===== config.mk =====
export PLATFORM = asap7
export DESIGN_NAME = saturn_bus_arbiter
export DESIGN_NICKNAME = d
export VERILOG_FILES = /design/src/rtl/saturn_bus_arbiter.sv
export SDC_FILE = /design/constraint.sdc
export NUM_CORES = 1
export LEC_CHECK = 0
export ABC_CLOCK_PERIOD_IN_PS = 280
export BUFFER_PORTS_ARGS = -buffer_cell BUFx2_ASAP7_75t_R
export CAP_MARGIN = 15
export CELL_PAD_IN_SITES_DETAIL_PLACEMENT = 2
export CELL_PAD_IN_SITES_GLOBAL_PLACEMENT = 2
export CORE_MARGIN = 2
export CORE_UTILIZATION = 37
export CORNER = BC
export CTS_CLUSTER_SIZE = 28
export DETAILED_ROUTE_END_ITERATION = 10
export HOLD_SLACK_MARGIN = 2.0
export PLACE_DENSITY_LB_ADDON = 0.08
export SYNTH_ARGS = -nofsm -noshare
export SYNTH_HDL_FRONTEND = slang
export SYNTH_SLANG_ARGS = --single-unit

===== constraint.sdc =====
# times in ps, capacitances in fF
create_clock -name i_clk -period 280 [get_ports i_clk]
set_input_delay 28 -clock i_clk [delete_from_list [all_inputs] [get_ports i_clk]]
set_output_delay 28 -clock i_clk [all_outputs]
set_load 5 [all_outputs]

===== src/rtl/saturn_bus_arbiter.sv =====
// Shares the HP48 nibble bus between instruction fetch and ALU DP transfers.
// Define SATURN_BUS_PTR_CACHE_EN to let sequential fetches skip the PC reload.
module saturn_bus_arbiter #(
  parameter int unsigned ADDR_W    = 20,
  parameter logic [1:0]  STROBE_PH = 2'd0
) (
  input  logic              i_clk,
  input  logic              i_reset,
  input  logic [1:0]        i_phase,
  input  logic              i_fetch_req,
  input  logic [ADDR_W-1:0] i_fetch_addr,
  output logic              o_fetch_valid,
  output logic [3:0]        o_fetch_nibble,
  input  logic              i_data_req,
  input  logic              i_data_write,
  input  logic [ADDR_W-1:0] i_data_addr,
  input  logic [3:0]        i_data_cnt,
  input  logic [3:0]        i_data_nibble,
  output logic              o_data_next,
  output logic              o_data_valid,
  output logic [3:0]        o_data_nibble,
  output logic              o_data_done,
  output logic              o_busy,
  output logic              o_bus_strobe,
  output logic              o_bus_cmd_data,
  output logic [3:0]        o_bus_data,
  input  logic [3:0]        i_bus_data
);

  localparam int unsigned NIB_N   = 5;
  localparam int unsigned ADDR_PW = 4 * NIB_N;

  localparam logic [3:0] BUSCMD_DP_WRITE = 4'h5;
  localparam logic [3:0] BUSCMD_LOAD_PC  = 4'h6;
  localparam logic [3:0] BUSCMD_LOAD_DP  = 4'h7;

  typedef enum logic [2:0] {IDLE, CMD, ADDR, WCMD, XFR} state_t;
  typedef enum logic {MODE_PC, MODE_DP} mode_t;

  state_t            state, eff_state;
  mode_t             dev_mode;
  logic [ADDR_W-1:0] dev_ptr, addr_q;
  logic [ADDR_PW-1:0] addr_ext;
  logic [3:0]        addr_nib, xfr_cnt, eff_cnt;
  logic [2:0]        nib_idx;
  logic              is_data_q, write_q, xfr_end, eff_end, issued;
  logic              slot, samp, pc_ok, hit;
  logic              grant_data, grant_fetch, cur_data, cur_write;

  assign slot     = (i_phase == STROBE_PH);
  assign samp     = (i_phase == 2'(STROBE_PH + 2'd1));
  assign addr_ext = ADDR_PW'(addr_q);
  assign addr_nib = 4'(addr_ext >> {nib_idx, 2'b00});

  // Grant decode; a grant acts on its own slot so a cached fetch costs one bus cycle
  always_comb begin
    grant_data  = (state == IDLE) && slot && i_data_req;
    grant_fetch = (state == IDLE) && slot && !i_data_req && i_fetch_req;
    hit         = pc_ok && (dev_mode == MODE_PC) && (dev_ptr == i_fetch_addr);
    cur_data    = grant_data | (!grant_fetch & is_data_q);
    cur_write   = grant_data ? i_data_write : (!grant_fetch & write_q);
    eff_cnt     = grant_data ? i_data_cnt : (grant_fetch ? 4'd0 : xfr_cnt);
    eff_end     = (grant_data || grant_fetch) ? 1'b0 : xfr_end;
    if (grant_data)       eff_state = CMD;
    else if (grant_fetch) eff_state = hit ? XFR : CMD;
    else                  eff_state = state;
  end

  always_ff @(posedge i_clk) begin
    if (i_reset) begin
      state          <= IDLE;
      dev_mode       <= MODE_PC;
      dev_ptr        <= '0;
      addr_q         <= '0;
      xfr_cnt        <= 4'd0;
      nib_idx        <= 3'd0;
      is_data_q      <= 1'b0;
      write_q        <= 1'b0;
      xfr_end        <= 1'b0;
      issued         <= 1'b0;
`ifdef SATURN_BUS_PTR_CACHE_EN
      pc_ok          <= 1'b0;
`endif
      o_fetch_valid  <= 1'b0;
      o_fetch_nibble <= 4'd0;
      o_data_next    <= 1'b0;
      o_data_valid   <= 1'b0;
      o_data_nibble  <= 4'd0;
      o_data_done    <= 1'b0;
      o_busy         <= 1'b0;
      o_bus_strobe   <= 1'b0;
      o_bus_cmd_data <= 1'b0;
      o_bus_data     <= 4'd0;
    end else begin
      o_bus_strobe  <= 1'b0;
      o_fetch_valid <= 1'b0;
      o_data_valid  <= 1'b0;
      o_data_next   <= 1'b0;
      o_data_done   <= 1'b0;

      if (grant_data || grant_fetch) begin
        is_data_q <= grant_data;
        write_q   <= grant_data & i_data_write;
        addr_q    <= grant_data ? i_data_addr : i_fetch_addr;
        xfr_cnt   <= grant_data ? i_data_cnt : 4'd0;
        xfr_end   <= 1'b0;
        issued    <= 1'b0;
        o_busy    <= 1'b1;
      end

      if (slot) begin
        case (eff_state)
          CMD: begin
            o_bus_strobe   <= 1'b1;
            o_bus_cmd_data <= 1'b0;
            o_bus_data     <= cur_data ? BUSCMD_LOAD_DP : BUSCMD_LOAD_PC;
            dev_mode       <= cur_data ? MODE_DP : MODE_PC;
`ifdef SATURN_BUS_PTR_CACHE_EN
            pc_ok          <= 1'b0;
`endif
            nib_idx        <= 3'd0;
            state          <= ADDR;
          end
          ADDR: begin
            o_bus_strobe   <= 1'b1;
            o_bus_cmd_data <= 1'b1;
            o_bus_data     <= addr_nib;
            nib_idx        <= nib_idx + 3'd1;
            // Device switches to the read mode on its own after the 5th nibble
            if (nib_idx == 3'(NIB_N - 1)) begin
              dev_ptr <= addr_q;
`ifdef SATURN_BUS_PTR_CACHE_EN
              pc_ok   <= (dev_mode == MODE_PC);
`endif
              state   <= write_q ? WCMD : XFR;
            end
          end
          WCMD: begin
            o_bus_strobe   <= 1'b1;
            o_bus_cmd_data <= 1'b0;
            o_bus_data     <= BUSCMD_DP_WRITE;
            state          <= XFR;
          end
          XFR: begin
            if (!eff_end) begin
              o_bus_strobe   <= 1'b1;
              o_bus_cmd_data <= 1'b1;
              o_bus_data     <= cur_write ? i_data_nibble : 4'd0;
              dev_ptr        <= dev_ptr + ADDR_W'(1);
              xfr_cnt        <= eff_cnt - 4'd1;
              xfr_end        <= (eff_cnt == 4'd0);
              issued         <= 1'b1;
              state          <= XFR;
            end
          end
          default: ;
        endcase
      end

      // Clock after each data strobe: capture read nibble or acknowledge write
      if (samp && (state == XFR) && issued) begin
        issued <= 1'b0;
        if (write_q) begin
          o_data_next <= 1'b1;
        end else if (is_data_q) begin
          o_data_valid  <= 1'b1;
          o_data_nibble <= i_bus_data;
        end else begin
          o_fetch_valid  <= 1'b1;
          o_fetch_nibble <= i_bus_data;
        end
        if (xfr_end) begin
          state       <= IDLE;
          o_busy      <= 1'b0;
          o_data_done <= is_data_q;
        end
      end
    end
  end

`ifndef SATURN_BUS_PTR_CACHE_EN
  assign pc_ok = 1'b0;
`endif

endmodule


# Word-level counts from Yosys, hierarchy flattened
# Index checks and enable logic that the tools add are counted.
[op_classes] addsub=2 n_eq_ne=8 shift=1 mux=41 n_bitwise=9 n_reduce_logical=27
[ops] cell="$mux 4" count=9
[ops] cell="$mux 3" count=8
[ops] cell="$mux 20" count=1
[ops] cell="$shr 20x5->4" count=1
[ops] cell="$mux 1" count=18
[ops] cell="$pmux 4 s4" count=1
[ops] cell="$pmux 3 s4" count=1
[ops] cell="$reduce_and 3->1" count=4
[ops] cell="$eq 3x3->1 const B" count=3
[ops] cell="$reduce_or 3->1" count=3
[ops] cell="$reduce_or 2->1" count=4
[ops] cell="$eq 3x2->1 const B" count=2
[ops] cell="$logic_and 1x1->1" count=6
[ops] cell="$pmux 3 s2" count=1
[ops] cell="$not 1->1" count=5
[ops] cell="$logic_not 4->1" count=1
[ops] cell="$reduce_bool 4->1" count=1
[ops] cell="$sub 4x1->4 const B" count=1
[ops] cell="$add 3x1->3 const B" count=1
[ops] cell="$and 1x1->1" count=3
[ops] cell="$eq 3x1->1 const B" count=1
[ops] cell="$logic_not 3->1" count=1
[ops] cell="$pmux 1 s3" count=1
[ops] cell="$reduce_bool 3->1" count=1
[ops] cell="9 further kinds" count=10
[word_totals] register_bits=53 inputBits=59 output_inout_bits=19 word_cells=106

# Depth between registers and ports, before layout
# Gate-level depths: netlist of the first run.
[depth] depth_word=11 depth_mapped=7 ltp_nobuf=5

# Least setup slack after synthesis of the first run
# No wires, ideal clock.
[synth_path] path_type="reg2reg" from="reg state[1]" to="reg o_data_nibble[1]" setup_time_ps=15.2 arrival_ps=178.9 required_time_ps=264.8 path_slack_ps=85.9 stages_incl_launch_ff=8 path_buffers=2 synth_period_minus_slack_ps=194.1 path_cell_list="DFFHQNx1 BUFx6f NAND2x2 OR5x1 OR3x1 BUFx6f NAND2x1 OA211x2"
[synth_via] elab_chain_cells=4
[synth_lines] item="from (decl)" line="40" rtl="state_t state, eff_state;"
[synth_lines] item="from (signal assigned)" line="135" rtl="state <= write_q ? WCMD : XFR;"
[synth_lines] item="$eq 3x3->1" line="161" rtl="if (samp && (state == XFR) && issued) begin"
[synth_lines] item="$logic_and 1x1->1 (2 in series)" line="161"
[synth_lines] item="$reduce_and 3->1 (no line)"
[synth_lines] item="to (signal assigned)" line="167" rtl="o_data_nibble <= i_bus_data;"
[synth_lines] item="to (decl)" line="21" rtl="output logic [3:0] o_data_nibble,"
# Every way passes these cells.
# A chain may end at the register's enable or synchronous reset.

# Worst setup path in the final report of the first run
[layout_path] from="reg state[1]" to="reg o_fetch_nibble[3]"
[layout_via] elab_chain_cells=4
[layout_lines] item="$eq 3x3->1" line="161"
[layout_lines] item="$logic_and 1x1->1 (2 in series)" line="161"
[layout_lines] item="$reduce_and 3->1 (no line)"
[layout_lines] item="to (signal assigned)" line="170" rtl="o_fetch_nibble <= i_bus_data;"
[layout_lines] item="to (decl)" line="13" rtl="output logic [3:0] o_fetch_nibble,"
# Every way passes these cells.

==> results.cfg, run 1 <==
[worst_setup_path]
critPathKind = reg -> reg
crit_path_end_kind = flop
worstPathArrival_ps = 263
required_ps = 317
path_max_fanout = 11
startpoint_type = flop

[floorplan]
start_util_pct = 38.0
coreArea_um2 = 112
die_height_um = 14.7
dieArea_um2 = 217
fp.dieW_um = 14.7
rows = 39
ios = 78

[routing]
drt_iter0_drc = 96
routed-wl-m4_um = 81
wl_per_cell_um = 1.99
drc = 0
first_pass_iters = 4
wl_m3_um = 428
wirelength_um = 989
drt-m2-wl_um = 421
detailroute.via_count = 3156
drtAntennaViolNets = 0
vias_per_cell = 6.36

[logic_synthesis]
yosysWarnings = 1
synth_nets = 405
synth_top_area_share_pct = 36.3
yosys-top-cells-count = 53 x DFFHQNx1, 45 x INVx1, 41 x OA211x2, 40 x NAND2x1, 36 x AND2x2
syn_area_um2 = 42.6
synth.distinct_cells = 31
async_flop_share_pct = 0
ys_ff_latch = 53
syn-instance-count = 346
synth.largest_area_cell = DFFHQNx1
synth_most_common_cell = DFFHQNx1
yosysSeqAreaShare_pct = 36.3
syn_avg_cell_area_um2 = 0.123
synth_area_leaders = DFFHQNx1 36%, OA211x2 11%, NAND2x1 8.2%, AND2x2 7.4%, AO21x1 4.7%
synthFlopType = DFFHQNx1

[grt]
grt_max_degree = 33
grt_pass1_wl_um = 1590
track_usage_pct = 5.54
grt_pass1_vias = 3229
gr-total-overflow = 0

[power]
power_uw = 572
p_sw_uw = 155
power.density_nw_per_um2 = 11500
power.internal_uw = 417
p_clk_share_pct = 26.6
total_leakage_power_uw = 0.0309
seqPwrFrac_pct = 54.1
peakVddDrop_mv = 3.08
power.share.switching_pct = 27.1
p_comb_share_pct = 19.4

[timing]
fmax_ghz = 4.42
hold_viol = 0
fin_ws_ps = 53.9
setup_viol = 0
relSlewSlack_pct = 73.3
fin_crit_sh_pct = 80.7
fin_skew_ps = 2.42
grt_setup_unrepaired = false
final-max-slew-violation-count = 0
period_needed_ps = 226
worst_pin_slew_ps = 85.4
final.setup.tns_ps = 0

[cts]
clk_pin_slew_ps = 23
cts_setup_buffers = 0
cts_tree = done
htreeDepth = 2
clock-root-buffer = BUFx4
cts_sinks = 53
cts_buffers = 5
clk_path_buf_depth = 2
clk_latency_ps = 45

[layout]
syn_to_final_growth_pct = 17.2
fin_nets = 476
drive_gt1_share_pct = 45.0
multi_input_area_um2 = 23.0
final-seq-area_um2 = 15.5
antennaDiodeCount = 0
fin_util_pct = 44.6
nFillCells = 759

[placed_design]
port_buffers = 77
gp_congestion = 0.537
hpwlAfterDp_um = 791
dp_slack_ps = 50.8

[job]
cap_violations = 0

[status]
status = complete, no violations

[min_path]
min_path_type = in -> reg
## logic make-up after synthesis
| logic type | Yosys count | share of synthesized area, % |
|---|---|---|
| xor+xnor | 1 | 0.377 |
| flops | 53 | 36.3 |
| buf+inv | 68 | 9.62 |
| simple gates | 121 | 26.1 |
| compound gates | 103 | 27.7 |
## worst paths after layout
kind	start	cells after the start	slack, ps	end
worst min-delay path	i_data_nibble[0]	3	4	o_bus_data[0]
worst min register to register	o_busy	1	37	o_busy
worst max register to register	state[1]	5	54	o_fetch_nibble[3]
worst max-delay path	state[1]	5	54	o_fetch_nibble[3]
## critical path: stages, from the launching register on
cell and delay (ps):
DFFHQNx1 73, NAND2x2 15, OR5x1 48, OR3x1 45, NAND2x1 14, OA211x2 21
## state kept, by name, summed over array words and instances (netlist names)
name	count
o_data_valid	1
o_fetch_valid	1
state	3
o_bus_cmd_data	1
o_busy	1
xfr_end	1
nib_idx	3
o_bus_strobe	1
addr_ext	20
o_data_done	1
o_bus_data	4
write_q	1
o_fetch_nibble	4
xfr_cnt	4
issued	1
o_data_next	1
is_data_q	1
o_data_nibble	4
## area by class of cell
class                           instances  area share (%)
Clock inverter                          1           0.146
Tap cell                               78            4.56
Inverter                               45            3.94
Clock buffer                            7            1.40
Sequential cell                        53            31.0
Multi-Input combinational cell        225            46.1
Timing Repair Buffer                   87            12.9
## metal layers
layer | vias to the layer above | GRT usage, % | share of wire (%)
M7 | - | 0 | 0
M6 | 0 | 0 | 0
M5 | 0 | 2.05 | 5.8
M4 | 44 | 2.29 | 8.2
M3 | 130 | 10.3 | 43
M2 | 1666 | 12.5 | 43
M1 | 1316 | - | -
## what timing repair did
action,CTS,global route
hold buffers,1,4
hold endpoints to repair,1,7
resized for setup,0,0
## power groups by stage
stage                     Clock (uW)  Combinational [uW]  Sequential [uW]
final                            152                 111              309
after global routing             161                 117              310
after CTS                        154                 110              309
after detailed placement           0                 110              321
after global placement             0                 109              321
after floorplan                    0                84.3              318
## through the flow
stage / std cells / cell area, um^2 / hold slack, ps
4_1_cts: 492 / 49.6 / 2.50
6_report: 496 / 49.9 / 3.92
3_3_place_gp: 483 / 48.8 / 36.7
3_5_place_dp: 483 / 48.8 / 37.6
5_1_grt: 496 / 49.9 / 5.12
2_1_floorplan: 346 / 42.6 / 32.0
## cell usage in the layout (no fill, tap or decap)
cell	count
BUFx3	5
AOI211x1	2
DFFHQNx1	53
OR2x2	2
BUFx4	5
AO22x1	6
OAI21x1	7
OA21x2	8
OR3x2	1
INVx3	1
NAND3x1	2
AND3x4	1
AO21x1	23
OA211x2	41
NOR2x1	8
AO31x2	1
BUFx4f	1
NAND2x1	40
OR3x1	15
AND3x1	5
AO221x1	1
AND3x2	1
AND4x1	1
AND2x2	36
AOI21x1	11
OR5x1	2
BUFx2	83
OAI22x1	1
XOR2x2	1
OR4x1	6
INVx1	45
AOI221x1	2
NAND2x2	1
No activity file was read; power rests on OpenSTA's default activity.
==> run 2, diff against run 1 <==
--- a/config.mk
+++ b/config.mk
@@ -5,13 +5,13 @@
 export SDC_FILE = /design/constraint.sdc
 export NUM_CORES = 1
 export LEC_CHECK = 0
-export ABC_CLOCK_PERIOD_IN_PS = 280
+export ABC_CLOCK_PERIOD_IN_PS = 206
 export BUFFER_PORTS_ARGS = -buffer_cell BUFx2_ASAP7_75t_R
 export CAP_MARGIN = 15
 export CELL_PAD_IN_SITES_DETAIL_PLACEMENT = 2
 export CELL_PAD_IN_SITES_GLOBAL_PLACEMENT = 2
 export CORE_MARGIN = 2
-export CORE_UTILIZATION = 37
+export CORE_UTILIZATION = 31
 export CORNER = BC
 export CTS_CLUSTER_SIZE = 28
 export DETAILED_ROUTE_END_ITERATION = 10
==> constraint.sdc (replaced) <==
# times in ps, capacitances in fF
create_clock -name i_clk -period 206 [get_ports i_clk]
set_input_delay 20.6 -clock i_clk [delete_from_list [all_inputs] [get_ports i_clk]]
set_output_delay 20.6 -clock i_clk [all_outputs]
set_load 5 [all_outputs]
==> results.cfg, run 2 (same netlist as run 1, synthesis figures left out) <==
[cts]
clk_path_buf_depth = 2
cts_buffers = 5
cts_sinks = 53
clk_latency_ps = 46
htreeDepth = 2
cts_tree = done
clk_pin_slew_ps = 22
clock-root-buffer = BUFx4

[floorplan]
die_height_um = 15.7
coreArea_um2 = 132
start_util_pct = 32.2
ios = 78
rows = 42
fp.dieW_um = 15.7
dieArea_um2 = 247

[status]
status = complete, no violations

[timing]
fin_skew_ps = 2.57
setup_viol = 0
fmax_ghz = 5.08
worst_pin_slew_ps = 67.6
hold_viol = 0
relSlewSlack_pct = 78.9
final.setup.tns_ps = 0
grt_setup_unrepaired = false
final-max-slew-violation-count = 0
fin_crit_sh_pct = 95.6
period_needed_ps = 197

[worst_setup_path]
worstPathArrival_ps = 235
slowest_delay_ps = 55
path_buf_inv = 2
reg2reg_depth = 6
required_ps = 244
critPathKind = reg -> reg
r2r-start = state[1]
crit_path_top_delay_cell = DFFHQNx1
cpMostUsedCell = BUFx6f
path_max_fanout = 24
r2r_slack_ps = 9
startpoint_type = flop
reg2reg_to = addr_ext[17]
crit_path_end_kind = flop
crit_chain = NAND3x1, OR3x1, BUFx6f, BUFx6f, NAND2x1, OA211x2
cp.depth = 6
worst_path_dominant_cell_family = simple AND/OR/NAND/NOR gates

[routing]
vias_per_cell = 6.17
first_pass_iters = 2
drc = 0
drt_iter0_drc = 62
detailroute.via_count = 3235
drtAntennaViolNets = 0
wl_per_cell_um = 1.99
wirelength_um = 1050

[min_path]
hold_start = i_reset
min_path_type = in -> reg
min_to = xfr_end
hold_depth = 3

[layout]
layout_commonest_cell = BUFx2
fin_nets = 498
final_cell_mix = 86 x BUFx2, 53 x DFFHQNx1, 45 x INVx1
nFillCells = 854
fin_util_pct = 40.0
syn_to_final_growth_pct = 24.3
antennaDiodeCount = 0
drive_gt1_share_pct = 48.2
largest_reg_flops = 20

[power]
power.density_nw_per_um2 = 17000
peakVddDrop_mv = 4.74
total_leakage_power_uw = 0.0347
power_uw = 900

[placed_design]
port_buffers = 77
gp_congestion = 0.557
hpwlAfterDp_um = 835

[job]
cap_violations = 0

[grt]
gr-total-overflow = 0
grt_pass1_vias = 3278
track_usage_pct = 5.23
grt_max_degree = 41
grt_pass1_wl_um = 1660
-- run 2: changes by cell type in the layout (fill, tap and decap cells not counted), sizes merged --
| cell | change |
|---|---|
| INV | -1 |
| BUF | +23 |
-- run 2: report_power, final --
part           switching (uW)  internal [uW]  total, uW
Combinational            73.8           86.9        161
Clock                     132            188        320
Sequential               12.0            408        420
Total                     218            683        900
-- run 2: worst register-to-register path, delay by kind of cell, from the launching register on --
family | cells | stage delay [ps]
AOI/OAI and AO/OA | 1 | 20
DFF | 1 | 55
buffers and inverters | 2 | 45
and+or+nand+nor | 3 | 70
-- run 2: layout make-up --
class | instances | area (um^2) | area share, %
clock buffers | 8 | 1.41 | 2.67
inverters | 45 | 1.97 | 3.72
multi-input cells | 225 | 23.1 | 43.6
flip-flops and latches | 53 | 15.5 | 29.2
well taps | 84 | 2.45 | 4.63
repair buffers | 109 | 8.57 | 16.2
-- run 2: how the worst max path moves through the flow --
stage                   from  slack (ps)          endpoint
global route        state[1]         0.3      addr_ext[11]
global placement    state[0]           6  o_data_nibble[3]
floorplan           state[1]          12  o_data_nibble[1]
detailed placement  state[0]           2  o_data_nibble[3]
CTS                 state[0]           5  o_data_nibble[3]
finish              state[1]           9      addr_ext[17]
-- run 2: per-stage QoR --
step / hold WS, ps / instances / cell area [um^2] / setup slack [ps]
global route: 2.57 / 524 / 52.9 / 0.267
CTS: 2.53 / 523 / 52.8 / 4.63
floorplan: 24.6 / 346 / 42.6 / 11.9
global placement: 36.8 / 506 / 50.7 / 6.28
finish: 3.23 / 524 / 52.9 / 9.06
detailed placement: 37.0 / 506 / 50.7 / 1.90
-- run 2: repair_timing --
| action | in CTS | in global routing |
|---|---|---|
| setup buffers | 0 | 1 |
| hold buffers | 9 | 0 |
| resized for setup | 0 | 2 |
| setup endpoints to repair | 0 | 15 |
| hold endpoints to repair | 13 | 0 |
-- run 2: routing by layer --
layer  GRT usage [%]  wire (um)  vias up
M7                 0          0        -
M4              3.20         95       40
M2              11.7        463     1719
M6                 0          0        0
M5              1.86         55        0
M1                 -          -     1360
M3              9.05        430      116
==> run 3, diff against run 2 <==
--- a/config.mk
+++ b/config.mk
@@ -17,6 +17,7 @@
 export DETAILED_ROUTE_END_ITERATION = 10
 export HOLD_SLACK_MARGIN = 2.0
 export PLACE_DENSITY_LB_ADDON = 0.08
+export REMOVE_ABC_BUFFERS = 1
 export SYNTH_ARGS = -nofsm -noshare
 export SYNTH_HDL_FRONTEND = slang
 export SYNTH_SLANG_ARGS = --single-unit
==> constraint.sdc (replaced) <==
# times in ps, capacitances in fF
create_clock -name i_clk -period 206 [get_ports i_clk]
set_input_delay 20.6 -clock i_clk [delete_from_list [all_inputs] [get_ports i_clk]]
set_output_delay 20.6 -clock i_clk [all_outputs]
set_load 0.5 [all_outputs]
==> results.cfg, run 3 (same netlist as run 1, synthesis figures left out) <==
[cts]
cts_tree = done
cts_sinks = 53
htreeDepth = 2
clock-root-buffer = BUFx4
clk_latency_ps = 44
cts_buffers = 5
clk_pin_slew_ps = 22
clk_path_buf_depth = 2

[routing]
vias_per_cell = 6.20
drtAntennaViolNets = 0
drt-m2-wl_um = 456
wirelength_um = 1050
first_pass_iters = 4
drt_iter0_drc = 79
wl_per_cell_um = 2.02
wl_m3_um = 461
detailroute.via_count = 3234
routed-wl-m4_um = 72
drc = 0

[layout]
fin_nets = 496
final_cell_mix = 86 x BUFx2, 53 x DFFHQNx1, 45 x INVx1
drive_gt1_share_pct = 47.5
syn_to_final_growth_pct = 22.3
layout_commonest_cell = BUFx2
fin_util_pct = 39.4
nFillCells = 884
antennaDiodeCount = 0
largest_reg_flops = 20
final_cell_area_um2 = 52.1

[power]
p_clk_share_pct = 26.3
p_comb_share_pct = 20.0
power_uw = 780
power.internal_uw = 574
power.density_nw_per_um2 = 15000
power.share.switching_pct = 26.4
peakVddDrop_mv = 4.35
p_sw_uw = 206
seqPwrFrac_pct = 53.8
total_leakage_power_uw = 0.0336

[floorplan]
die_height_um = 15.7
rows = 42
start_util_pct = 32.2
ios = 78
fp.dieW_um = 15.7
coreArea_um2 = 132
dieArea_um2 = 247

[placed_design]
gp_congestion = 0.545
place_area_um2 = 50.7
port_buffers = 77
dp_slack_ps = 4.57
hpwlAfterDp_um = 840

[grt]
track_usage_pct = 5.21
grt_pass1_wl_um = 1670
grt_max_degree = 41
gr-total-overflow = 0
grt_pass1_vias = 3271

[worst_setup_path]
critPathKind = reg -> reg
path_max_fanout = 9
crit_path_end_kind = flop
worstPathArrival_ps = 236
r2r-start = state[2]
startpoint_type = flop
crit_path_start = state[2]
required_ps = 245

[min_path]
min_path_type = in -> reg
hold_start = i_data_cnt[2]

[timing]
period_needed_ps = 197
final-max-slew-violation-count = 0
fin_ws_ps = 8.96
hold_viol = 0
relSlewSlack_pct = 75.7
grt_setup_unrepaired = false
fin_crit_sh_pct = 95.7
fin_skew_ps = 3.15
fmax_ghz = 5.08
worst_pin_slew_ps = 77.6
setup_viol = 0

[job]
cap_violations = 0

[status]
status = complete, no violations
## run 3: area by class of cell
class	count	area (um^2)	area share, %
sequential	53	15.5	29.7
timing repair buffer	107	8.41	16.1
clock buffer	7	0.700	1.34
clock inverter	1	0.0729	0.140
tap	84	2.45	4.70
inverter	45	1.97	3.78
multi-input combinational	225	23.0	44.2
## run 3: critical path, cell delays in order, from the launching register on
cell and delay, ps:
DFFHQNx1 51, BUFx3 23, OR5x1 36, OR3x1 44, NAND2x1 14, OA211x2 21
## run 3: timing repair
item	in CTS	in global routing
gates resized for setup	0	0
endpoints found under the hold margin	12	0
setup buffers	0	0
hold buffers	8	0
## run 3: power by group through the flow
stage | combinational (uW) | sequential [uW] | clock [uW]
floorplan | 99.0 | 435 | 0
global placement | 153 | 435 | 0
detailed placement | 154 | 435 | 0
CTS | 158 | 419 | 212
global route | 165 | 420 | 222
finish | 156 | 419 | 205
## run 3: worst paths after layout
check	to	slack, ps	cells after the start
setup / recovery	o_fetch_nibble[1]	9	5
hold / removal	xfr_cnt[2]	5	4
setup reg to reg	o_fetch_nibble[1]	9	5
hold reg to reg	o_busy	37	1
## run 3: routing by layer
layer  global-route usage (%)  vias to the layer above  share of wire [%]
M7                          0                        -                  0
M6                          0                        0                  0
M5                       2.20                        0                5.9
M4                       1.99                       42                6.8
M3                       9.69                      113                 44
M2                       11.7                     1723                 43
M1                          -                     1356                  -
## run 3: metrics by stage
step / hold slack (ps) / setup TNS (ps) / instances
after floorplan: 15.3 / -1651 / 323
after global placement: 36.6 / 0 / 506
after detailed placement: 36.9 / 0 / 506
after CTS: 3.26 / 0 / 522
after global routing: 3.70 / 0 / 522
final: 4.58 / 0 / 522
